This run uses the ASAP7 PDK with modified .lib files. The gates' delay, capacitance and power values were changed, so the results differ from those of the original ASAP7. The other PDK files (.lef, .gds, wire RC) are unchanged.

--- config.mk ---
export PLATFORM = asap7
export DESIGN_NAME = lsu_ctrl_flat
export DESIGN_NICKNAME = d
export VERILOG_FILES = /design/src/rtl/lsu_ctrl_if.sv /design/src/rtl/lsu_ctrl.sv /design/src/flat_wrapper.sv
export SDC_FILE = /design/constraint.sdc
export NUM_CORES = 1
export LEC_CHECK = 0
export ABC_AREA = 1
export BUFFER_PORTS_ARGS = -buffer_cell BUFx2_ASAP7_75t_R
export CAP_MARGIN = 20
export CELL_PAD_IN_SITES_DETAIL_PLACEMENT = 2
export CELL_PAD_IN_SITES_GLOBAL_PLACEMENT = 2
export CORE_MARGIN = 1
export CORE_UTILIZATION = 34
export CORNER = TC
export CTS_BUF_LIST = BUFx4_ASAP7_75t_R BUFx8_ASAP7_75t_R
export DETAILED_ROUTE_END_ITERATION = 10
export PLACE_DENSITY_LB_ADDON = 0.1
export SYNTH_ARGS = -nofsm -noshare
export SYNTH_HDL_FRONTEND = slang
export SYNTH_SLANG_ARGS = --single-unit
export TC_NLDM_LIB_FILES = /design/modified/asap7sc7p5t_AO_RVT_TT_nldm_211120.lib /design/modified/asap7sc7p5t_INVBUF_RVT_TT_nldm_220122.lib /design/modified/asap7sc7p5t_OA_RVT_TT_nldm_211120.lib /design/modified/asap7sc7p5t_SIMPLE_RVT_TT_nldm_211120.lib /design/modified/asap7sc7p5t_SEQ_RVT_TT_nldm_220123.lib
--- constraint.sdc ---
# times in ps, capacitances in fF
create_clock -name clk -period 520 [get_ports clk]
set_clock_uncertainty 5 [all_clocks]
set_input_delay 78 -clock clk [delete_from_list [all_inputs] [get_ports clk]]
set_output_delay 78 -clock clk [all_outputs]
set_load 2 [all_outputs]
--- src/rtl/lsu_ctrl_if.sv ---
// Data-memory bus between the load/store unit (master) and data memory (slave).
// req/gnt accepts a request; rvalid returns read data at least one cycle after gnt.
`ifndef REG_DATA_WIDTH
`define REG_DATA_WIDTH 32
`endif
`ifndef FUNCT3_WIDTH
`define FUNCT3_WIDTH 3
`endif

interface lsu_ctrl_if;
   logic                       dmem_req;
   logic                       dmem_we;
   logic [`REG_DATA_WIDTH-1:0] dmem_addr;
   logic [3:0]                 dmem_be;
   logic [`REG_DATA_WIDTH-1:0] dmem_wdata;
   logic                       dmem_gnt;
   logic                       dmem_rvalid;
   logic [`REG_DATA_WIDTH-1:0] dmem_rdata;

   modport master (
      output dmem_req, dmem_we, dmem_addr, dmem_be, dmem_wdata,
      input  dmem_gnt, dmem_rvalid, dmem_rdata
   );

   modport slave (
      input  dmem_req, dmem_we, dmem_addr, dmem_be, dmem_wdata,
      output dmem_gnt, dmem_rvalid, dmem_rdata
   );
endinterface

--- src/rtl/lsu_ctrl.sv ---
// Load/store unit: runs one req/gnt/rvalid data-memory access per memory
// instruction, builds byte enables, aligns and extends load data, stalls the core.
//
// state  | meaning
// IDLE   | waiting for a memory instruction; illegal/misaligned ones go straight to DONE
// REQ    | dmem_req held with stable addr/be/wdata until gnt
// WAIT   | load granted, waiting for rvalid
// DONE   | one-cycle completion pulse, lsu_err valid
`ifndef REG_DATA_WIDTH
`define REG_DATA_WIDTH 32
`endif
`ifndef FUNCT3_WIDTH
`define FUNCT3_WIDTH 3
`endif

module lsu_ctrl #(
   parameter int WAIT_LIMIT = 255
) (
   input  logic                       clk,
   input  logic                       rst,
   input  logic                       mem_start,
   input  logic                       memread,
   input  logic                       memwrite,
   input  logic [`FUNCT3_WIDTH-1:0]   funct3,
   input  logic [`REG_DATA_WIDTH-1:0] addr,
   input  logic [`REG_DATA_WIDTH-1:0] store_data,
   output logic                       lsu_busy,
   output logic                       lsu_done,
   output logic                       lsu_err,
   output logic [`REG_DATA_WIDTH-1:0] load_data,
   lsu_ctrl_if.master                 dmem
);

   localparam int DW = `REG_DATA_WIDTH;
   localparam int CW = (WAIT_LIMIT > 0) ? $clog2(WAIT_LIMIT + 1) : 1;
   localparam logic [CW-1:0] LIM_M1 = CW'((WAIT_LIMIT > 0) ? WAIT_LIMIT - 1 : 0);

   typedef enum logic [1:0] {S_IDLE, S_REQ, S_WAIT, S_DONE} state_t;

   state_t        state, state_n;
   logic          accept, bad, f3_legal, misal, timeout, err_set;
   logic [3:0]    be_n;
   logic [DW-1:0] wdata_n;
   logic [CW-1:0] cnt;
   logic [1:0]    off_q;
   logic [2:0]    f3_q;
   logic          we_q, err_q;
   logic [DW-1:0] addr_q, wdata_q;
   logic [3:0]    be_q;
   logic [7:0]    lane_b;
   logic [15:0]   lane_h;
   logic [DW-1:0] ext;

   assign accept = (state == S_IDLE) && mem_start && (memread || memwrite);

   always_comb begin
      f3_legal = 1'b0;
      case (funct3)
         3'b000, 3'b001, 3'b010: f3_legal = 1'b1;
         3'b100, 3'b101:         f3_legal = memread;
         default:                f3_legal = 1'b0;
      endcase
      misal = ((funct3[1:0] == 2'b01) && addr[0]) ||
              ((funct3[1:0] == 2'b10) && (addr[1:0] != 2'b00));
      bad   = !f3_legal || misal;
      case (funct3[1:0])
         2'b00: begin
            be_n    = 4'b0001 << addr[1:0];
            wdata_n = {4{store_data[7:0]}};
         end
         2'b01: begin
            be_n    = 4'b0011 << {addr[1], 1'b0};
            wdata_n = {2{store_data[15:0]}};
         end
         default: begin
            be_n    = 4'b1111;
            wdata_n = store_data;
         end
      endcase
   end

   // A load granted on the last allowed cycle still times out in WAIT, hence >=.
   assign timeout = (WAIT_LIMIT != 0) && (cnt >= LIM_M1);

   always_ff @(posedge clk or posedge rst) begin
      if (rst) state <= S_IDLE;
      else     state <= state_n;
   end

   always_comb begin
      state_n = state;
      err_set = 1'b0;
      case (state)
         S_IDLE: begin
            if (accept) begin
               state_n = bad ? S_DONE : S_REQ;
               err_set = bad;
            end
         end
         S_REQ: begin
            if (dmem.dmem_gnt) begin
               state_n = we_q ? S_DONE : S_WAIT;
            end else if (timeout) begin
               state_n = S_DONE;
               err_set = 1'b1;
            end
         end
         S_WAIT: begin
            if (dmem.dmem_rvalid) begin
               state_n = S_DONE;
            end else if (timeout) begin
               state_n = S_DONE;
               err_set = 1'b1;
            end
         end
         default: state_n = S_IDLE;
      endcase
   end

   always_comb begin
      lsu_busy      = 1'b0;
      lsu_done      = 1'b0;
      dmem.dmem_req = 1'b0;
      dmem.dmem_we  = 1'b0;
      case (state)
         S_IDLE: lsu_busy = accept;
         S_REQ: begin
            lsu_busy      = 1'b1;
            dmem.dmem_req = 1'b1;
            dmem.dmem_we  = we_q;
         end
         S_WAIT:  lsu_busy = 1'b1;
         default: lsu_done = 1'b1;
      endcase
   end

   assign dmem.dmem_addr  = addr_q;
   assign dmem.dmem_be    = be_q;
   assign dmem.dmem_wdata = wdata_q;
   assign lsu_err         = err_q;

   always_comb begin
      case (off_q)
         2'd0:    lane_b = dmem.dmem_rdata[7:0];
         2'd1:    lane_b = dmem.dmem_rdata[15:8];
         2'd2:    lane_b = dmem.dmem_rdata[23:16];
         default: lane_b = dmem.dmem_rdata[31:24];
      endcase
      lane_h = off_q[1] ? dmem.dmem_rdata[31:16] : dmem.dmem_rdata[15:0];
      case (f3_q)
         3'b000:  ext = {{(DW-8){lane_b[7]}}, lane_b};
         3'b001:  ext = {{(DW-16){lane_h[15]}}, lane_h};
         3'b100:  ext = {{(DW-8){1'b0}}, lane_b};
         3'b101:  ext = {{(DW-16){1'b0}}, lane_h};
         default: ext = dmem.dmem_rdata;
      endcase
   end

   always_ff @(posedge clk or posedge rst) begin
      if (rst) begin
         off_q     <= '0;
         f3_q      <= '0;
         we_q      <= 1'b0;
         addr_q    <= '0;
         be_q      <= '0;
         wdata_q   <= '0;
         err_q     <= 1'b0;
         cnt       <= '0;
         load_data <= '0;
      end else begin
         err_q <= err_set;
         if (accept) begin
            off_q   <= addr[1:0];
            f3_q    <= funct3;
            we_q    <= !memread;
            addr_q  <= {addr[DW-1:2], 2'b00};
            be_q    <= be_n;
            wdata_q <= wdata_n;
         end
         if (accept && !bad)
            cnt <= '0;
         else if (state == S_REQ || state == S_WAIT)
            cnt <= cnt + 1'b1;
         if (state == S_WAIT && dmem.dmem_rvalid)
            load_data <= ext;
      end
   end

endmodule

--- src/flat_wrapper.sv ---
// flat-port wrapper written by rule: the top's interface ports become plain ports
module lsu_ctrl_flat 
#(
   parameter int WAIT_LIMIT = 255
)
  (clk, rst, mem_start, memread, memwrite, funct3, addr, store_data, lsu_busy, lsu_done, lsu_err, load_data, dmem_dmem_req, dmem_dmem_we, dmem_dmem_addr, dmem_dmem_be, dmem_dmem_wdata, dmem_dmem_gnt, dmem_dmem_rvalid, dmem_dmem_rdata);
  lsu_ctrl_if dmem_i ();
  input  logic clk;
  input  logic rst;
  input  logic mem_start;
  input  logic memread;
  input  logic memwrite;
  input  logic [`FUNCT3_WIDTH-1:0] funct3;
  input  logic [`REG_DATA_WIDTH-1:0] addr;
  input  logic [`REG_DATA_WIDTH-1:0] store_data;
  output logic lsu_busy;
  output logic lsu_done;
  output logic lsu_err;
  output logic [`REG_DATA_WIDTH-1:0] load_data;
  output wire logic [$bits(dmem_i.dmem_req)-1:0] dmem_dmem_req;
  output wire logic [$bits(dmem_i.dmem_we)-1:0] dmem_dmem_we;
  output wire logic [$bits(dmem_i.dmem_addr)-1:0] dmem_dmem_addr;
  output wire logic [$bits(dmem_i.dmem_be)-1:0] dmem_dmem_be;
  output wire logic [$bits(dmem_i.dmem_wdata)-1:0] dmem_dmem_wdata;
  input wire logic [$bits(dmem_i.dmem_gnt)-1:0] dmem_dmem_gnt;
  input wire logic [$bits(dmem_i.dmem_rvalid)-1:0] dmem_dmem_rvalid;
  input wire logic [$bits(dmem_i.dmem_rdata)-1:0] dmem_dmem_rdata;
  assign dmem_dmem_req = dmem_i.dmem_req;
  assign dmem_dmem_we = dmem_i.dmem_we;
  assign dmem_dmem_addr = dmem_i.dmem_addr;
  assign dmem_dmem_be = dmem_i.dmem_be;
  assign dmem_dmem_wdata = dmem_i.dmem_wdata;
  assign dmem_i.dmem_gnt = dmem_dmem_gnt;
  assign dmem_i.dmem_rvalid = dmem_dmem_rvalid;
  assign dmem_i.dmem_rdata = dmem_dmem_rdata;
  lsu_ctrl #(.WAIT_LIMIT(WAIT_LIMIT)) u_core (.clk(clk), .rst(rst), .mem_start(mem_start), .memread(memread), .memwrite(memwrite), .funct3(funct3), .addr(addr), .store_data(store_data), .lsu_busy(lsu_busy), .lsu_done(lsu_done), .lsu_err(lsu_err), .load_data(load_data), .dmem(dmem_i));
endmodule
--- asap7_excerpts/config.mk ---
# From asap7/config.mk (excerpt)
# A value set with ?= is a default, which the design's own settings replace.
export DONT_USE_CELLS          = *x1p*_ASAP7* *xp*_ASAP7*
export DONT_USE_CELLS          += SDF* ICG*
export IO_PLACER_H             ?= M4
export IO_PLACER_V             ?= M5
export PLACE_DENSITY ?= 0.60
export MIN_ROUTING_LAYER       ?= M2
export MIN_CLK_ROUTING_LAYER   ?= M4
export MAX_ROUTING_LAYER       ?= M7
--- asap7_excerpts/tech.lef ---
# From asap7/lef/asap7_tech_1x_201209.lef (excerpt)
LAYER M2
  TYPE ROUTING ;
  DIRECTION HORIZONTAL ;
  WIDTH 0.018 ;
  PITCH 0.045 0.036 ;
END M2
LAYER M3
  TYPE ROUTING ;
  DIRECTION VERTICAL ;
  PITCH 0.036 ;
  WIDTH 0.018 ;
END M3
LAYER M4
  TYPE ROUTING ;
  DIRECTION HORIZONTAL ;
  PITCH 0.048 ;
  WIDTH 0.024 ;
END M4
LAYER M5
  TYPE ROUTING ;
  DIRECTION VERTICAL ;
  PITCH 0.048 ;
  WIDTH 0.024 ;
END M5
LAYER M6
  TYPE ROUTING ;
  DIRECTION HORIZONTAL ;
  PITCH 0.064 ;
  WIDTH 0.032 ;
END M6
LAYER M7
  TYPE ROUTING ;
  DIRECTION VERTICAL ;
  PITCH 0.064 ;
  WIDTH 0.032 ;
  TYPE ROUTING ;
  DIRECTION VERTICAL ;
END M7
# From asap7/lef/asap7sc7p5t_28_R_1x_220121a.lef (excerpt)
SITE asap7sc7p5t
  CLASS CORE ;
  SIZE 0.054 BY 0.270 ;
END asap7sc7p5t
--- asap7_excerpts/setRC.tcl ---
# From asap7/setRC.tcl (excerpt)
# Resistance in kohm and capacitance in fF, per um of wire. Final timing uses extracted values instead.
set_layer_rc -layer M2 -resistance 4.62311E-02 -capacitance 1.84542E-01
set_layer_rc -layer M3 -resistance 3.63251E-02 -capacitance 1.53955E-01
set_layer_rc -layer M4 -resistance 2.03083E-02 -capacitance 1.89434E-01
set_layer_rc -layer M5 -resistance 1.93005E-02 -capacitance 1.71593E-01
set_layer_rc -layer M6 -resistance 1.18619E-02 -capacitance 1.76146E-01
set_layer_rc -layer M7 -resistance 1.25311E-02 -capacitance 1.47030E-01
set_wire_rc -signal -resistance 3.23151E-02 -capacitance 1.73323E-01
set_wire_rc -clock -resistance 5.13971E-02 -capacitance 1.44549E-01
--- asap7_excerpts/modified/cells.lib ---
/* modified .lib (not the original values) */
/* Excerpt of the modified library that the flow read. Cells: for some kinds of gate, the type with
   the most total area after synthesis of the first run. Some cells of the worst setup path after
   layout of the first run are included. Delay tables are given for some arcs of that path, cut to
   the rows and columns near its slews and loads. Further tables are examples, with their first few
   index points only. All files have the units and conditions of the first. Other cells, attributes
   and tables are omitted. */
/* /design/modified/asap7sc7p5t_AO_RVT_TT_nldm_211120.lib (modified) */
library (asap7sc7p5t_AO_RVT_TT_nldm_211120) {
  delay_model : table_lookup;
  capacitive_load_unit (1,ff);
  leakage_power_unit : "1pW";
  time_unit : "1ps";
  voltage_unit : "1V";
  input_threshold_pct_fall : 50;
  input_threshold_pct_rise : 50;
  nom_voltage : 0.7;
  output_threshold_pct_fall : 50;
  output_threshold_pct_rise : 50;
  slew_lower_threshold_pct_fall : 10;
  slew_lower_threshold_pct_rise : 10;
  slew_upper_threshold_pct_fall : 90;
  slew_upper_threshold_pct_rise : 90;
  lu_table_template (delay_template_7x7_x1) {
    variable_1 : input_net_transition;
    variable_2 : total_output_net_capacitance;
  }
  power_lut_template (power_template_7x7_x1) {
    variable_1 : input_transition_time;
    variable_2 : total_output_net_capacitance;
  }
  cell (AO21x1_ASAP7_75t_R) {
    area : 0.08748;
    leakage_power () {
      value : 236.599;
    }
    pin (Y) {
      direction : output;
      function : "(A1 * A2) + (B)";
      timing () {
        related_pin : "A2";
        timing_sense : positive_unate;
        timing_type : combinational;
        cell_rise (delay_template_7x7_x1) {
          index_1 ("80, 160, 320");
          index_2 ("0.72, 1.44");
          values ( \
            "26.4774, 29.4169", \
            "32.7331, 35.7723", \
            "40.6712, 44.1219" \
          );
        }
      }
      internal_power () {
        related_pin : "B";
        when : "(!A1 * !A2)";
        rise_power (power_template_7x7_x1) {
          index_1 ("5, 10, 20");
          index_2 ("0.72, 1.44");
          values ( \
            "0.0798469, 0.0830495", \
            "0.0765605, 0.0795822", \
            "0.0733404, 0.0758872" \
          );
        }
      }
    }
    pin (A1) {
      direction : input;
      capacitance : 0.628308;
    }
    pin (A2) {
      direction : input;
      capacitance : 0.644123;
    }
    pin (B) {
      direction : input;
      capacitance : 0.644933;
    }
  }
}
/* /design/modified/asap7sc7p5t_INVBUF_RVT_TT_nldm_220122.lib (modified) */
library (asap7sc7p5t_INVBUF_RVT_TT_nldm_211120) {
  lu_table_template (delay_template_7x7_x1) {
    variable_1 : input_net_transition;
    variable_2 : total_output_net_capacitance;
  }
  power_lut_template (power_template_7x7_x1) {
    variable_1 : input_transition_time;
    variable_2 : total_output_net_capacitance;
  }
  cell (BUFx2_ASAP7_75t_R) {
    area : 0.0729;
    leakage_power () {
      value : 281.038;
    }
    pin (Y) {
      direction : output;
      function : "A";
      timing () {
        related_pin : "A";
        timing_sense : positive_unate;
        timing_type : combinational;
        cell_rise (delay_template_7x7_x1) {
          index_1 ("10, 20");
          index_2 ("1.44, 2.88, 5.76");
          values ( \
            "18.3701, 21.5566, 27.5295", \
            "21.5415, 24.7495, 30.589" \
          );
        }
      }
    }
    pin (A) {
      direction : input;
      capacitance : 0.448794;
    }
  }
  cell (BUFx3_ASAP7_75t_R) {
    area : 0.08748;
    pin (Y) {
      direction : output;
      function : "A";
      timing () {
        related_pin : "A";
        timing_sense : positive_unate;
        timing_type : combinational;
        cell_rise (delay_template_7x7_x1) {
          index_1 ("10, 20, 40");
          index_2 ("23.04, 46.08");
          values ( \
            "45.5591, 75.182", \
            "48.6245, 78.2506", \
            "53.9113, 83.3959" \
          );
        }
      }
    }
    pin (A) {
      direction : input;
      capacitance : 0.528856;
    }
  }
  cell (INVx1_ASAP7_75t_R) {
    area : 0.04374;
    leakage_power () {
      value : 88.5047;
    }
    pin (Y) {
      direction : output;
      function : "!A";
      timing () {
        related_pin : "A";
        timing_sense : negative_unate;
        timing_type : combinational;
        cell_rise (delay_template_7x7_x1) {
          index_1 ("5, 10");
          index_2 ("0.72, 1.44");
          values ( \
            "8.01229, 11.4158", \
            "10.0913, 13.4744" \
          );
        }
      }
      internal_power () {
        related_pin : "A";
        rise_power (power_template_7x7_x1) {
          index_1 ("5, 10");
          index_2 ("0.72, 1.44");
          values ( \
            "0.12036, 0.123509", \
            "0.115075, 0.118046" \
          );
        }
      }
    }
    pin (A) {
      direction : input;
      capacitance : 0.706718;
    }
  }
}
/* /design/modified/asap7sc7p5t_OA_RVT_TT_nldm_211120.lib (modified) */
library (asap7sc7p5t_OA_RVT_TT_nldm_211120) {
  lu_table_template (delay_template_7x7_x1) {
    variable_1 : input_net_transition;
    variable_2 : total_output_net_capacitance;
  }
  cell (OA21x2_ASAP7_75t_R) {
    area : 0.10206;
    leakage_power () {
      value : 229.39;
    }
    pin (Y) {
      direction : output;
      function : "(A1 * B) + (A2 * B)";
      timing () {
        related_pin : "A1";
        timing_sense : positive_unate;
        timing_type : combinational;
        cell_rise (delay_template_7x7_x1) {
          index_1 ("5, 10, 20");
          index_2 ("1.44, 2.88, 5.76");
          values ( \
            "23.3487, 27.4311, 34.5167", \
            "25.0323, 29.1119, 36.1887", \
            "28.6966, 32.7143, 39.8035" \
          );
        }
      }
    }
    pin (A1) {
      direction : input;
      capacitance : 0.654527;
    }
    pin (A2) {
      direction : input;
      capacitance : 0.690171;
    }
    pin (B) {
      direction : input;
      capacitance : 0.675732;
    }
  }
}
/* /design/modified/asap7sc7p5t_SIMPLE_RVT_TT_nldm_211120.lib (modified) */
library (asap7sc7p5t_SIMPLE_RVT_TT_nldm_211120) {
  lu_table_template (delay_template_7x7_x1) {
    variable_1 : input_net_transition;
    variable_2 : total_output_net_capacitance;
  }
  cell (AND2x2_ASAP7_75t_R) {
    area : 0.08748;
    pin (Y) {
      direction : output;
      function : "(A * B)";
      timing () {
        related_pin : "B";
        timing_sense : positive_unate;
        timing_type : combinational;
        cell_rise (delay_template_7x7_x1) {
          index_1 ("80, 160");
          index_2 ("1.44, 2.88");
          values ( \
            "30.5365, 33.6868", \
            "38.0678, 41.3914" \
          );
        }
      }
    }
    pin (A) {
      direction : input;
      capacitance : 0.478493;
    }
    pin (B) {
      direction : input;
      capacitance : 0.521059;
    }
  }
  cell (AND3x1_ASAP7_75t_R) {
    area : 0.08748;
    leakage_power () {
      value : 223.687;
    }
    pin (Y) {
      direction : output;
      function : "(A * B * C)";
    }
    pin (A) {
      direction : input;
      capacitance : 0.583857;
    }
    pin (B) {
      direction : input;
      capacitance : 0.547485;
    }
    pin (C) {
      direction : input;
      capacitance : 0.546767;
    }
  }
  cell (NAND2x1_ASAP7_75t_R) {
    area : 0.08748;
    leakage_power () {
      value : 193.419;
    }
    pin (Y) {
      direction : output;
      function : "(!A) + (!B)";
      timing () {
        related_pin : "A";
        timing_sense : negative_unate;
        timing_type : combinational;
        cell_rise (delay_template_7x7_x1) {
          index_1 ("5, 10");
          index_2 ("0.72, 1.44, 2.88");
          values ( \
            "13.4902, 17.3437, 24.8596", \
            "15.7203, 19.7002, 27.1911" \
          );
        }
      }
    }
    pin (A) {
      direction : input;
      capacitance : 1.22783;
    }
    pin (B) {
      direction : input;
      capacitance : 1.22801;
    }
  }
  cell (NOR2x1_ASAP7_75t_R) {
    area : 0.08748;
    leakage_power () {
      value : 174.794;
    }
    pin (Y) {
      direction : output;
      function : "(!A * !B)";
      timing () {
        related_pin : "A";
        timing_sense : negative_unate;
        timing_type : combinational;
        cell_rise (delay_template_7x7_x1) {
          index_1 ("5, 10, 20");
          index_2 ("0.72, 1.44, 2.88");
          values ( \
            "11.4902, 14.9637, 21.8065", \
            "13.3517, 16.8526, 23.731", \
            "16.3073, 20.2029, 27.1182" \
          );
        }
      }
    }
    pin (A) {
      direction : input;
      capacitance : 0.86117;
    }
    pin (B) {
      direction : input;
      capacitance : 0.874775;
    }
  }
  cell (OR3x1_ASAP7_75t_R) {
    area : 0.08748;
    leakage_power () {
      value : 160.034;
    }
    pin (Y) {
      direction : output;
      function : "(A) + (B) + (C)";
      timing () {
        related_pin : "A";
        timing_sense : positive_unate;
        timing_type : combinational;
        cell_rise (delay_template_7x7_x1) {
          index_1 ("5, 10, 20");
          index_2 ("0.72, 1.44");
          values ( \
            "13.7038, 16.8559", \
            "15.4298, 18.5759", \
            "18.3911, 21.5448" \
          );
        }
      }
    }
    pin (A) {
      direction : input;
      capacitance : 0.68615;
    }
    pin (B) {
      direction : input;
      capacitance : 0.641552;
    }
    pin (C) {
      direction : input;
      capacitance : 0.641884;
    }
  }
  cell (TIEHIx1_ASAP7_75t_R) {
    area : 0.04374;
    leakage_power () {
      value : 2.20962;
    }
    pin (H) {
      direction : output;
      function : "1";
    }
  }
  cell (XOR2x2_ASAP7_75t_R) {
    area : 0.16038;
    leakage_power () {
      value : 332.62;
    }
    pin (Y) {
      direction : output;
      function : "(A * !B) + (!A * B)";
      timing () {
        related_pin : "A";
        timing_sense : positive_unate;
        timing_type : combinational;
        when : "!B";
        cell_rise (delay_template_7x7_x1) {
          index_1 ("5, 10");
          index_2 ("1.44, 2.88");
          values ( \
            "21.0536, 24.6241", \
            "22.1561, 25.7242" \
          );
        }
      }
    }
    pin (A) {
      direction : input;
      capacitance : 0.745878;
    }
    pin (B) {
      direction : input;
      capacitance : 0.787345;
    }
  }
}
/* /design/modified/asap7sc7p5t_SEQ_RVT_TT_nldm_220123.lib (modified) */
library (asap7sc7p5t_SEQ_RVT_TT_nldm_220123) {
  lu_table_template (delay_template_7x7) {
    variable_1 : input_net_transition;
    variable_2 : total_output_net_capacitance;
  }
  power_lut_template (passive_power_template_7x1) {
    variable_1 : input_transition_time;
  }
  cell (DFFASRHQNx1_ASAP7_75t_R) {
    area : 0.37908;
    leakage_power () {
      value : 398.206;
    }
    pin (QN) {
      direction : output;
      function : "IQN";
      timing () {
        related_pin : "CLK";
        timing_sense : non_unate;
        timing_type : rising_edge;
        cell_rise (delay_template_7x7) {
          index_1 ("10, 20, 40");
          index_2 ("2.88, 5.76, 11.52");
          values ( \
            "88.7514, 107.515, 139.806", \
            "93.2249, 111.982, 144.3", \
            "100.638, 119.401, 151.686" \
          );
        }
      }
    }
    pin (CLK) {
      direction : input;
      capacitance : 0.435125;
      internal_power () {
        when : "(!D * !RESETN * !SETN * !QN)";
        rise_power (passive_power_template_7x1) {
          index_1 ("5, 10");
          values ( \
            "0.240313, 0.237697" \
          );
        }
      }
    }
    pin (D) {
      direction : input;
      capacitance : 0.527978;
    }
    pin (RESETN) {
      direction : input;
      capacitance : 0.695403;
    }
    pin (SETN) {
      direction : input;
      capacitance : 1.01468;
    }
    ff (IQN,IQNN) {
      clear : "!SETN";
      clocked_on : "CLK";
      next_state : "!D";
      preset : "!RESETN";
    }
  }
}
(results with the modified .lib)
### Use of the excerpt's cells after synthesis of the first run

Instances and area
* DFFASRHQNx1: number 115, area 43.594 um^2
* AO21x1: number 96, area 8.398 um^2
* INVx1: number 153, area 6.692 um^2
* AND3x1: number 64, area 5.599 um^2
* NOR2x1: number 60, area 5.249 um^2
* NAND2x1: number 54, area 4.724 um^2
* OA21x2: number 30, area 3.062 um^2
* BUFx2: number 39, area 2.843 um^2
* AND2x2: number 17, area 1.487 um^2
* BUFx3: number 7, area 0.612 um^2
* OR3x1: number 6, area 0.525 um^2
* XOR2x2: number 3, area 0.481 um^2
* TIEHIx1: number 1, area 0.044 um^2
* other types (13): number 100, area 12.772 um^2
* all cells: number 745, area 96.082 um^2

### Worst setup path after layout of the first run, arc by arc

Loads are pin plus wire capacitance. Wire resistance can move a delay away from a plain table lookup.

* path kind: register to output
* launch clock arrival: 71.2 ps

Arc by arc
* DFFASRHQNx1: pins CLK to QN, edges rise to rise, wire delay to the input 0.0 ps, input slew 15.3 ps, load capacitance 6.24 fF, arc delay 112.3 ps
* AND2x2: pins B to Y, edges rise to rise, wire delay to the input 0.6 ps, input slew 91.6 ps, load capacitance 1.54 fF, arc delay 31.8 ps
* BUFx3: pins A to Y, edges rise to rise, wire delay to the input 0.2 ps, input slew 12.3 ps, load capacitance 35.32 fF, arc delay 45.0 ps
* AO21x1: pins A2 to Y, edges rise to rise, wire delay to the input 7.7 ps, input slew 120.4 ps, load capacitance 1.29 fF, arc delay 31.9 ps
* BUFx2: pins A to Y, edges rise to rise, wire delay to the input 0.2 ps, input slew 15.4 ps, load capacitance 3.22 fF, arc delay 23.7 ps

* data arrival time: 325.3 ps
* data required time: 437.0 ps
* slack: 111.7 ps

(results with the modified .lib)
==> flow_summary.ini, run 1 <==
[clock_network]
clkSinkCount = 115
cts-buffers-inserted = 17
root_buffer = BUFx4
ctsHoldBuffers = 0
cts_max_level = 4
cts_resized = 0
clockBufferDepth = 2
tritoncts = done
cts_setup_buffers = 0
clk_pin_slew_ps = 16
clk_latency_ps = 71

[synth]
synth_area_um2 = 96.1
yosysSeqAreaShare = 0.454
ys_seq_elements = 115
async_flop_share = 1.00
yosysTopAreaCellShare = 0.454
synth.distinct_cells = 26
synth.area.top_cells = DFFASRHQNx1 45%, AO21x1 8.7%, INVx1 7.0%
synth_top_area_cell = DFFASRHQNx1
synthFlopType = DFFASRHQNx1
netlist_instances = 745
yosys_warnings = 1
syn-mean-instance-area_um2 = 0.129

[drt]
first_pass_iters = 3
vias_per_cell = 6.30
wire_per_inst_um = 2.21
drc_errors = 0
drt_iter0_markers = 118
drtAntennaViolNets = 0
num_vias = 7493
wl_mm = 2.63

[worst_setup_path]
worst-path-max-fanout = 46
worstPathArrival_ps = 325
critPathLaunchType = flip-flop
r2r.worst_path.cells = 7
path_class = reg -> out
critPathCaptureType = primary output
required_ps = 437

[layout]
post-route-util = 0.442
antenna_cells = 0
drive_above_1_share = 0.291
post-route-cell-area_um2 = 122
fin_nets = 1160
fillers = 1905
syn2layout_area_growth_pct = 26.9

[grt]
grt_pass1_wl_mm = 4.15
overflow = 0
grtUsageTotal = 0.0919
grt_pass1_vias = 7650
grt_max_degree = 71

[floorplanning]
initial_core_util = 0.348
rows = 61
die_y_um = 18.8
core-area_um2 = 276
die_area_um2 = 354
io_pins = 211
die_x_um = 18.8

[run_status]
status = finished, final reports clean

[run]
drv_cap = 0

[min_path]
min_path_type = in -> reg
hold_path_depth = 3

[power_and_ir_drop]
p_per_area_nw_per_um2 = 11900
irDropWorstVdd_uv = 2590
p_leak_nw = 148

[timing]
period_needed_ps = 408
worstMarginPinSlew_ps = 195
whs_ps = 17.0
hold_viol = 0
fin_setup_tns_ps = 0
max_freq_mhz = 2450
min_period_over_period = 0.785
final_max_slew_viol_count = 0
rsz0062_at_grt = no
fin_ws_ps = 112
max_slew_margin = 0.391
final-setup-viol-count = 0

[placement]
pre_cts_slack_ps = 110
dp_hpwl_mm = 1.99
place_congestion = 0.551
place_area_um2 = 118
port_buffers = 208
synth_stat cells, drive strengths merged, types with 2 or more instances:
cell type	instances
NAND2	54
BUF	48
AO21	96
AND4	2
AND3	64
DFFASRHQN	115
INV	154
XOR2	3
AO22	8
AND2	17
AO221	2
XNOR2	2
AOI21	51
OAI21	12
AOI211	4
NOR2	60
OA21	30
OR3	6
AOI22	14
through the flow:
step / std cells / total power (W)
finish: 1189 / 0.00145
global route: 1189 / 0.00152
CTS: 1189 / 0.00147
detailed placement: 1157 / 0.00125
global placement: 1156 / 0.00123
floorplan: 860 / 0.00106
cell usage in the layout, fill, tap and decap left out, drive strengths merged, types with 3 or more instances in the layout:
cell type,count
BUF,243
INV,166
DFFASRHQN,115
TIEHI,115
AO21,96
AND3,64
NOR2,60
NAND2,54
AOI21,51
OA21,30
AND2,17
AOI22,14
OAI21,12
AO22,8
OR3,6
AOI211,4
XOR2,3
final cells by class:
class / count / area, um2 / share of cell area
sequential: 115 / 43.6 / 0.358
multi-input combinational: 426 / 41.6 / 0.341
timing repair buffer: 223 / 16.8 / 0.138
inverter: 154 / 6.93 / 0.0568
tie: 117 / 5.12 / 0.0420
tap: 122 / 3.56 / 0.0292
clock buffer: 20 / 3.43 / 0.0281
clock inverter: 12 / 0.875 / 0.00718
kinds of logic after synthesis:
kind of cell,Yosys count,synth area share
buffers and inverters,202,0.113
DFF,115,0.454
xor gates and xnor gates,5,0.00850
AOI/OAI and AO/OA,217,0.238
other,2,0.000910
and+or+nand+nor,204,0.186
worst paths after layout:
kind,from,slack (ps),end
worst min-delay path,store_data[16],17,u_core.dmem.dmem_wdata[16]
worst max register to register,u_core.off_q[1],117,u_core.load_data[24]
min in group asynchronous,rst,25,u_core.dmem.dmem_addr[6]
worst max-delay path,u_core.state[1],112,lsu_busy
worst min register to register,u_core.load_data[10],68,u_core.load_data[10]
max in group asynchronous,rst,346,u_core.dmem.dmem_wdata[8]
routing by layer:
layer | global-route usage | part of all wire | vias up | wire [um]
M2 | 0.190 | 0.38 | 4132 | 1010
M6 | 0 | 0 | 0 | 0
M1 | - | - | 2863 | -
M7 | 0 | 0 | - | 0
M3 | 0.184 | 0.48 | 373 | 1260
M5 | 0.0304 | 0.043 | 0 | 113
M4 | 0.0467 | 0.096 | 125 | 251
power by group:
group / switching, W / internal [W] / total [W]
clock network: 0.000108 / 0.000110 / 0.000218
logic: 0.000490 / 0.000292 / 0.000782
registers: 0.0000609 / 0.000393 / 0.000454
critical path, cell delays in order, from the launching register on:
cell and delay, ps:
DFFASRHQNx1 112, AND2x2 32, BUFx3 45, AO21x1 32
BUFx2 24
registers in the layout (all words and copies together), names as in the netlist:
| name | cells |
|---|---|
| u_core.cnt | 8 |
| u_core.load_data | 32 |
| u_core.dmem.dmem_addr | 30 |
| u_core.off_q | 2 |
| u_core.lsu_err | 1 |
| u_core.f3_q | 3 |
| u_core.dmem.dmem_wdata | 32 |
| u_core.state | 2 |
| u_core.we_q | 1 |
| u_core.dmem.dmem_be | 4 |
(Power assumes the default switching activity.)
==> inputs of run 2 (changes only) <==
- ABC_AREA: 1 -> 0
- CORE_UTILIZATION: 34 -> 31
- clock period: 520 -> 360 ps (I/O delays scaled with it)
(results with the modified .lib)
==> flow_summary.ini, run 2 <==
[worst_setup_path]
path_buf_inv = 2
path_cells = BUFx3, NAND2x1, OR2x2, OA21x2, BUFx2
path_class = reg -> out
path_delay_family = flip-flops
worstPathArrival_ps = 283
critPathCaptureType = primary output
crit_slowest_cell = DFFASRHQNx1
critPathLaunchType = flip-flop
worst-path-max-fanout = 6
slowest_delay_ps = 81
required_ps = 301

[layout]
fin_nets = 1110
final_common_cell = BUFx2
syn2layout_area_growth_pct = 31.3
drive_above_1_share = 0.442
final_cell_mix = 221 x BUFx2, 126 x INVx1, 115 x DFFASRHQNx1, 115 x TIEHIx1, 75 x OA21x2
antenna_cells = 0

[drt]
drtAntennaViolNets = 0
num_vias = 7283
vias_per_cell = 6.37
wire_per_inst_um = 2.24
drt_iter0_markers = 133
first_pass_iters = 4
wl_mm = 2.56
drc_errors = 0

[synth]
synth.distinct_cells = 28
syn-mean-instance-area_um2 = 0.138
synth.area.top_cells = DFFASRHQNx1 48%, OA21x2 8.4%, NAND2x1 6.8%
yosysMostFrequentCell = INVx1
ys_seq_elements = 115
netlist_instances = 665
synth_area_um2 = 91.6
yosys_warnings = 1
synthFlopType = DFFASRHQNx1
yosysTopAreaCellShare = 0.476
yosysSeqAreaShare = 0.476
synth_top_area_cell = DFFASRHQNx1
ys_top_cells_by_count = 128 x INVx1, 115 x DFFASRHQNx1, 75 x OA21x2
async_flop_share = 1.00

[grt]
grt_pass1_wl_mm = 3.87
grt_pass1_vias = 7289
grtUsageTotal = 0.0844
overflow = 0
grt_max_degree = 42

[placement]
pre_cts_slack_ps = 3.34
dp_hpwl_mm = 1.93
place_congestion = 0.549
port_buffers = 208

[power_and_ir_drop]
p_leak_nw = 146
clock_power_share = 0.153
finalPower_w = 0.00204
irDropWorstVdd_uv = 3520
power_frac_seq = 0.348
p_per_area_nw_per_um2 = 16900
p_sw_w = 0.000865
p_sw_frac = 0.425
intPower_w = 0.00117
power_frac_comb = 0.499

[clock_network]
tritoncts = done
clk_latency_ps = 71
clockBufferDepth = 2
clkSinkCount = 115
clk_pin_slew_ps = 15
cts_max_level = 4
cts-buffers-inserted = 17
root_buffer = BUFx4

[floorplanning]
rows = 63
initial_core_util = 0.315
die_area_um2 = 368
io_pins = 211
die_x_um = 19.2
core-area_um2 = 291
die_y_um = 19.2

[timing]
max_slew_margin = 0.610
worstMarginPinSlew_ps = 125
period_needed_ps = 342
whs_ps = 2.83
min_period_over_period = 0.950
final-setup-viol-count = 0
fin_setup_tns_ps = 0
max_freq_mhz = 2920
hold_viol = 0
fin_ws_ps = 18.0
rsz0062_at_grt = no
final_max_slew_viol_count = 0

[min_path]
min_path_type = in -> async

[run]
drv_cap = 0

[run_status]
status = finished, final reports clean
[run 2: cell types whose count changed after synthesis, sizes merged, moves of 15 or more]
cell / before / now
AND3: 64 / 12
OR3: 6 / 22
NOR2: 60 / 6
AO21: 96 / 19
OA21: 30 / 75
AOI21: 51 / 25
NAND2: 54 / 71
OR2: 1 / 43
INV: 154 / 128
AOI22: 14 / 29
OA211: 0 / 32
[run 2: timing repair]
action,4_1_cts,5_1_grt
endpoints found under the hold margin,45,4
endpoints found under the setup margin,1,16
setup buffers,1,2
gates resized for setup,0,0
hold buffers,9,4
[run 2: area by class of cell]
class / instances / area [um2]
timing repair buffer: 251 / 19.4
fill: 1953 / 171
multi-input combinational: 374 / 38.7
sequential: 115 / 43.6
clock inverter: 13 / 0.948
tap: 126 / 3.67
clock buffer: 19 / 3.18
inverter: 128 / 5.66
tie: 117 / 5.12
[run 2: worst paths after layout]
kind	cells past startpoint	start	slack, ps	endpoint
worst min register to register	1	u_core.load_data[11]	67	u_core.load_data[11]
worst max register to register	7	u_core.off_q[0]	26	u_core.load_data[20]
worst min-delay path	3	rst	3	u_core.dmem.dmem_wdata[17]
min in group clk	3	dmem_dmem_rdata[26]	4	u_core.load_data[26]
worst max-delay path	5	u_core.state[0]	18	lsu_busy
max in group asynchronous	4	rst	249	u_core.dmem.dmem_addr[15]
[run 2: metrics by stage]
stage / cell area (um2) / cells / util
floorplan: 96.6 / 780 / -
global placement: 115 / 1095 / 0.395
detailed placement: 115 / 1095 / 0.395
CTS: 120 / 1137 / 0.411
global route: 120 / 1143 / 0.413
finish: 120 / 1143 / 0.413
[run 2: metal layers]
layer | wire length [um] | track usage | up-vias
M1 | - | - | 2731
M2 | 1040 | 0.184 | 4054
M3 | 1180 | 0.164 | 359
M4 | 199 | 0.0365 | 139
M5 | 139 | 0.0316 | 0
M6 | 0 | 0 | 0
M7 | 0 | 0 | -
[run 2: cells by family after synthesis]
logic type,count (synthesis),share of synthesized area
flops,115,0.476
xor+xnor,1,0.00175
buf+inv,174,0.100
simple gates,167,0.162
other cells,2,0.000955
compound gates,206,0.259
[run 2: worst min-delay path: stages]
cell and delay, ps:
BUFx2 14, BUFx2 20, INVx4 39
[run 2: power groups by stage]
stage                     clock network, W  registers (W)  logic (W)
after floorplan                          0       0.000704   0.000746
after global placement                   0       0.000723    0.00101
after detailed placement                 0       0.000724    0.00101
after CTS                         0.000317       0.000714    0.00102
after global routing              0.000331       0.000721    0.00108
final                             0.000312       0.000709    0.00102
==> inputs of run 3 (changes only) <==
- ABC_AREA: 0 -> 1
(results with the modified .lib)
==> flow_summary.ini, run 3 (same netlist as run 1, synthesis figures left out) <==
[run_status]
status = finished, final reports clean

[timing]
worstMarginPinSlew_ps = 164
final-setup-viol-count = 0
min_period_over_period = 0.950
fin_setup_tns_ps = 0
max_slew_margin = 0.488
rsz0062_at_grt = no
max_freq_mhz = 2920
hold_viol = 0
final_max_slew_viol_count = 0
fin_ws_ps = 17.8
whs_ps = 1.31
period_needed_ps = 342

[worst_setup_path]
critPathCaptureType = primary output
path_class = reg -> out
critPathLaunchType = flip-flop
ff2ff_setup_slack_ps = 30
worst-path-max-fanout = 45
r2r-start = u_core.off_q[1]
required_ps = 301
startpoint = u_core.state[1]
worstPathArrival_ps = 283

[power_and_ir_drop]
power_frac_comb = 0.547
p_sw_frac = 0.459
p_sw_w = 0.000986
power_frac_seq = 0.300
finalPower_w = 0.00215
p_leak_nw = 159
clock_power_share = 0.153
p_per_area_nw_per_um2 = 16900
intPower_w = 0.00116
irDropWorstVdd_uv = 3360

[grt]
grt_max_degree = 46
grt_pass1_wl_mm = 4.31
grt_pass1_vias = 7931
overflow = 0
grtUsageTotal = 0.0889

[clock_network]
root_buffer = BUFx4
clockBufferDepth = 2
clkSinkCount = 115
cts-buffers-inserted = 17
clk_latency_ps = 73
tritoncts = done
clk_pin_slew_ps = 18
cts_max_level = 4

[drt]
num_vias = 7811
wl_mm = 2.77
drtAntennaViolNets = 0
drt_iter0_markers = 101
wire_per_inst_um = 2.20
first_pass_iters = 3
drc_errors = 0
vias_per_cell = 6.20

[placement]
pre_cts_slack_ps = 28.5
place_area_um2 = 119
port_buffers = 208
place_congestion = 0.554
dp_hpwl_mm = 2.06

[floorplanning]
die_x_um = 19.6
die_area_um2 = 384
initial_core_util = 0.317
die_y_um = 19.6
rows = 64
io_pins = 211
core-area_um2 = 303

[layout]
syn2layout_area_growth_pct = 32.4
final_cell_mix = 261 x BUFx2, 150 x INVx1, 115 x DFFASRHQNx1, 115 x TIEHIx1, 96 x AO21x1
fin_nets = 1225
drive_above_1_share = 0.332
antenna_cells = 0
post-route-cell-area_um2 = 127
final_common_cell = BUFx2

[min_path]
min_path_type = in -> async

[run]
drv_cap = 0
[run 3: changes by cell type in the layout (fill, tap and decap cells not counted), moves of 8 or more]
cell,before,now
AND2x2,7,17
AND3x1,12,64
AO21x1,19,96
AOI21x1,25,51
AOI22x1,29,14
BUFx2,221,261
INVx1,126,150
NAND2x1,71,54
NOR2x1,6,60
OA211x2,32,0
OA21x2,75,30
OAI21x1,4,12
OR2x2,43,1
OR3x1,22,6
[run 3: worst paths after layout]
path	end	cells after the start
worst max-delay path	lsu_busy	5
worst min register to register	u_core.load_data[10]	1
worst max register to register	u_core.load_data[29]	8
max in group asynchronous	u_core.off_q[1]	4
worst min-delay path	u_core.dmem.dmem_addr[16]	3
min in group clk	u_core.off_q[0]	3
[run 3: what timing repair did]
action | 4_1_cts | 5_1_grt
setup buffers | 1 | 3
setup endpoints to repair | 1 | 1
pin swaps | 0 | 1
resized for setup | 4 | 0
hold endpoints to repair | 70 | 1
hold buffers | 52 | 1
[run 3: through the flow]
| step | util | std cells |
|---|---|---|
| floorplan | - | 860 |
| global placement | 0.391 | 1170 |
| detailed placement | 0.391 | 1171 |
| CTS | 0.418 | 1256 |
| global route | 0.420 | 1260 |
| finish | 0.420 | 1260 |
[run 3: final cells by class]
cell class / instances / area [um2]
clock buffers: 17 / 2.90
clock inverters: 15 / 1.37
fillers: 2062 / 176
inverters: 154 / 6.91
multi-input cells: 426 / 41.6
flip-flops and latches: 115 / 43.6
well taps: 128 / 3.73
tie cells: 117 / 5.12
repair buffers: 288 / 22.0
[run 3: power groups by stage]
stage                     logic [W]  clock network (W)  registers, W
after floorplan            0.000894                  0      0.000640
after global placement      0.00115                  0      0.000653
after detailed placement    0.00116                  0      0.000656
after CTS                   0.00118           0.000335      0.000645
after global routing        0.00125           0.000348      0.000653
final                       0.00117           0.000329      0.000643
[run 3: worst max-delay path: stages (launching register included)]
cell and delay (ps):
DFFASRHQNx1 74, BUFx3 29, AND2x2 23, BUFx6f 25
AO21x1 27, BUFx2 22
[run 3: per-layer routing]
| layer | track usage | wire [um] | vias to the layer above |
|---|---|---|---|
| M7 | 0 | 0 | - |
| M2 | 0.194 | 1140 | 4329 |
| M5 | 0.0302 | 132 | 0 |
| M4 | 0.0374 | 221 | 123 |
| M3 | 0.174 | 1280 | 367 |
| M1 | - | - | 2992 |
| M6 | 0 | 0 | 0 |
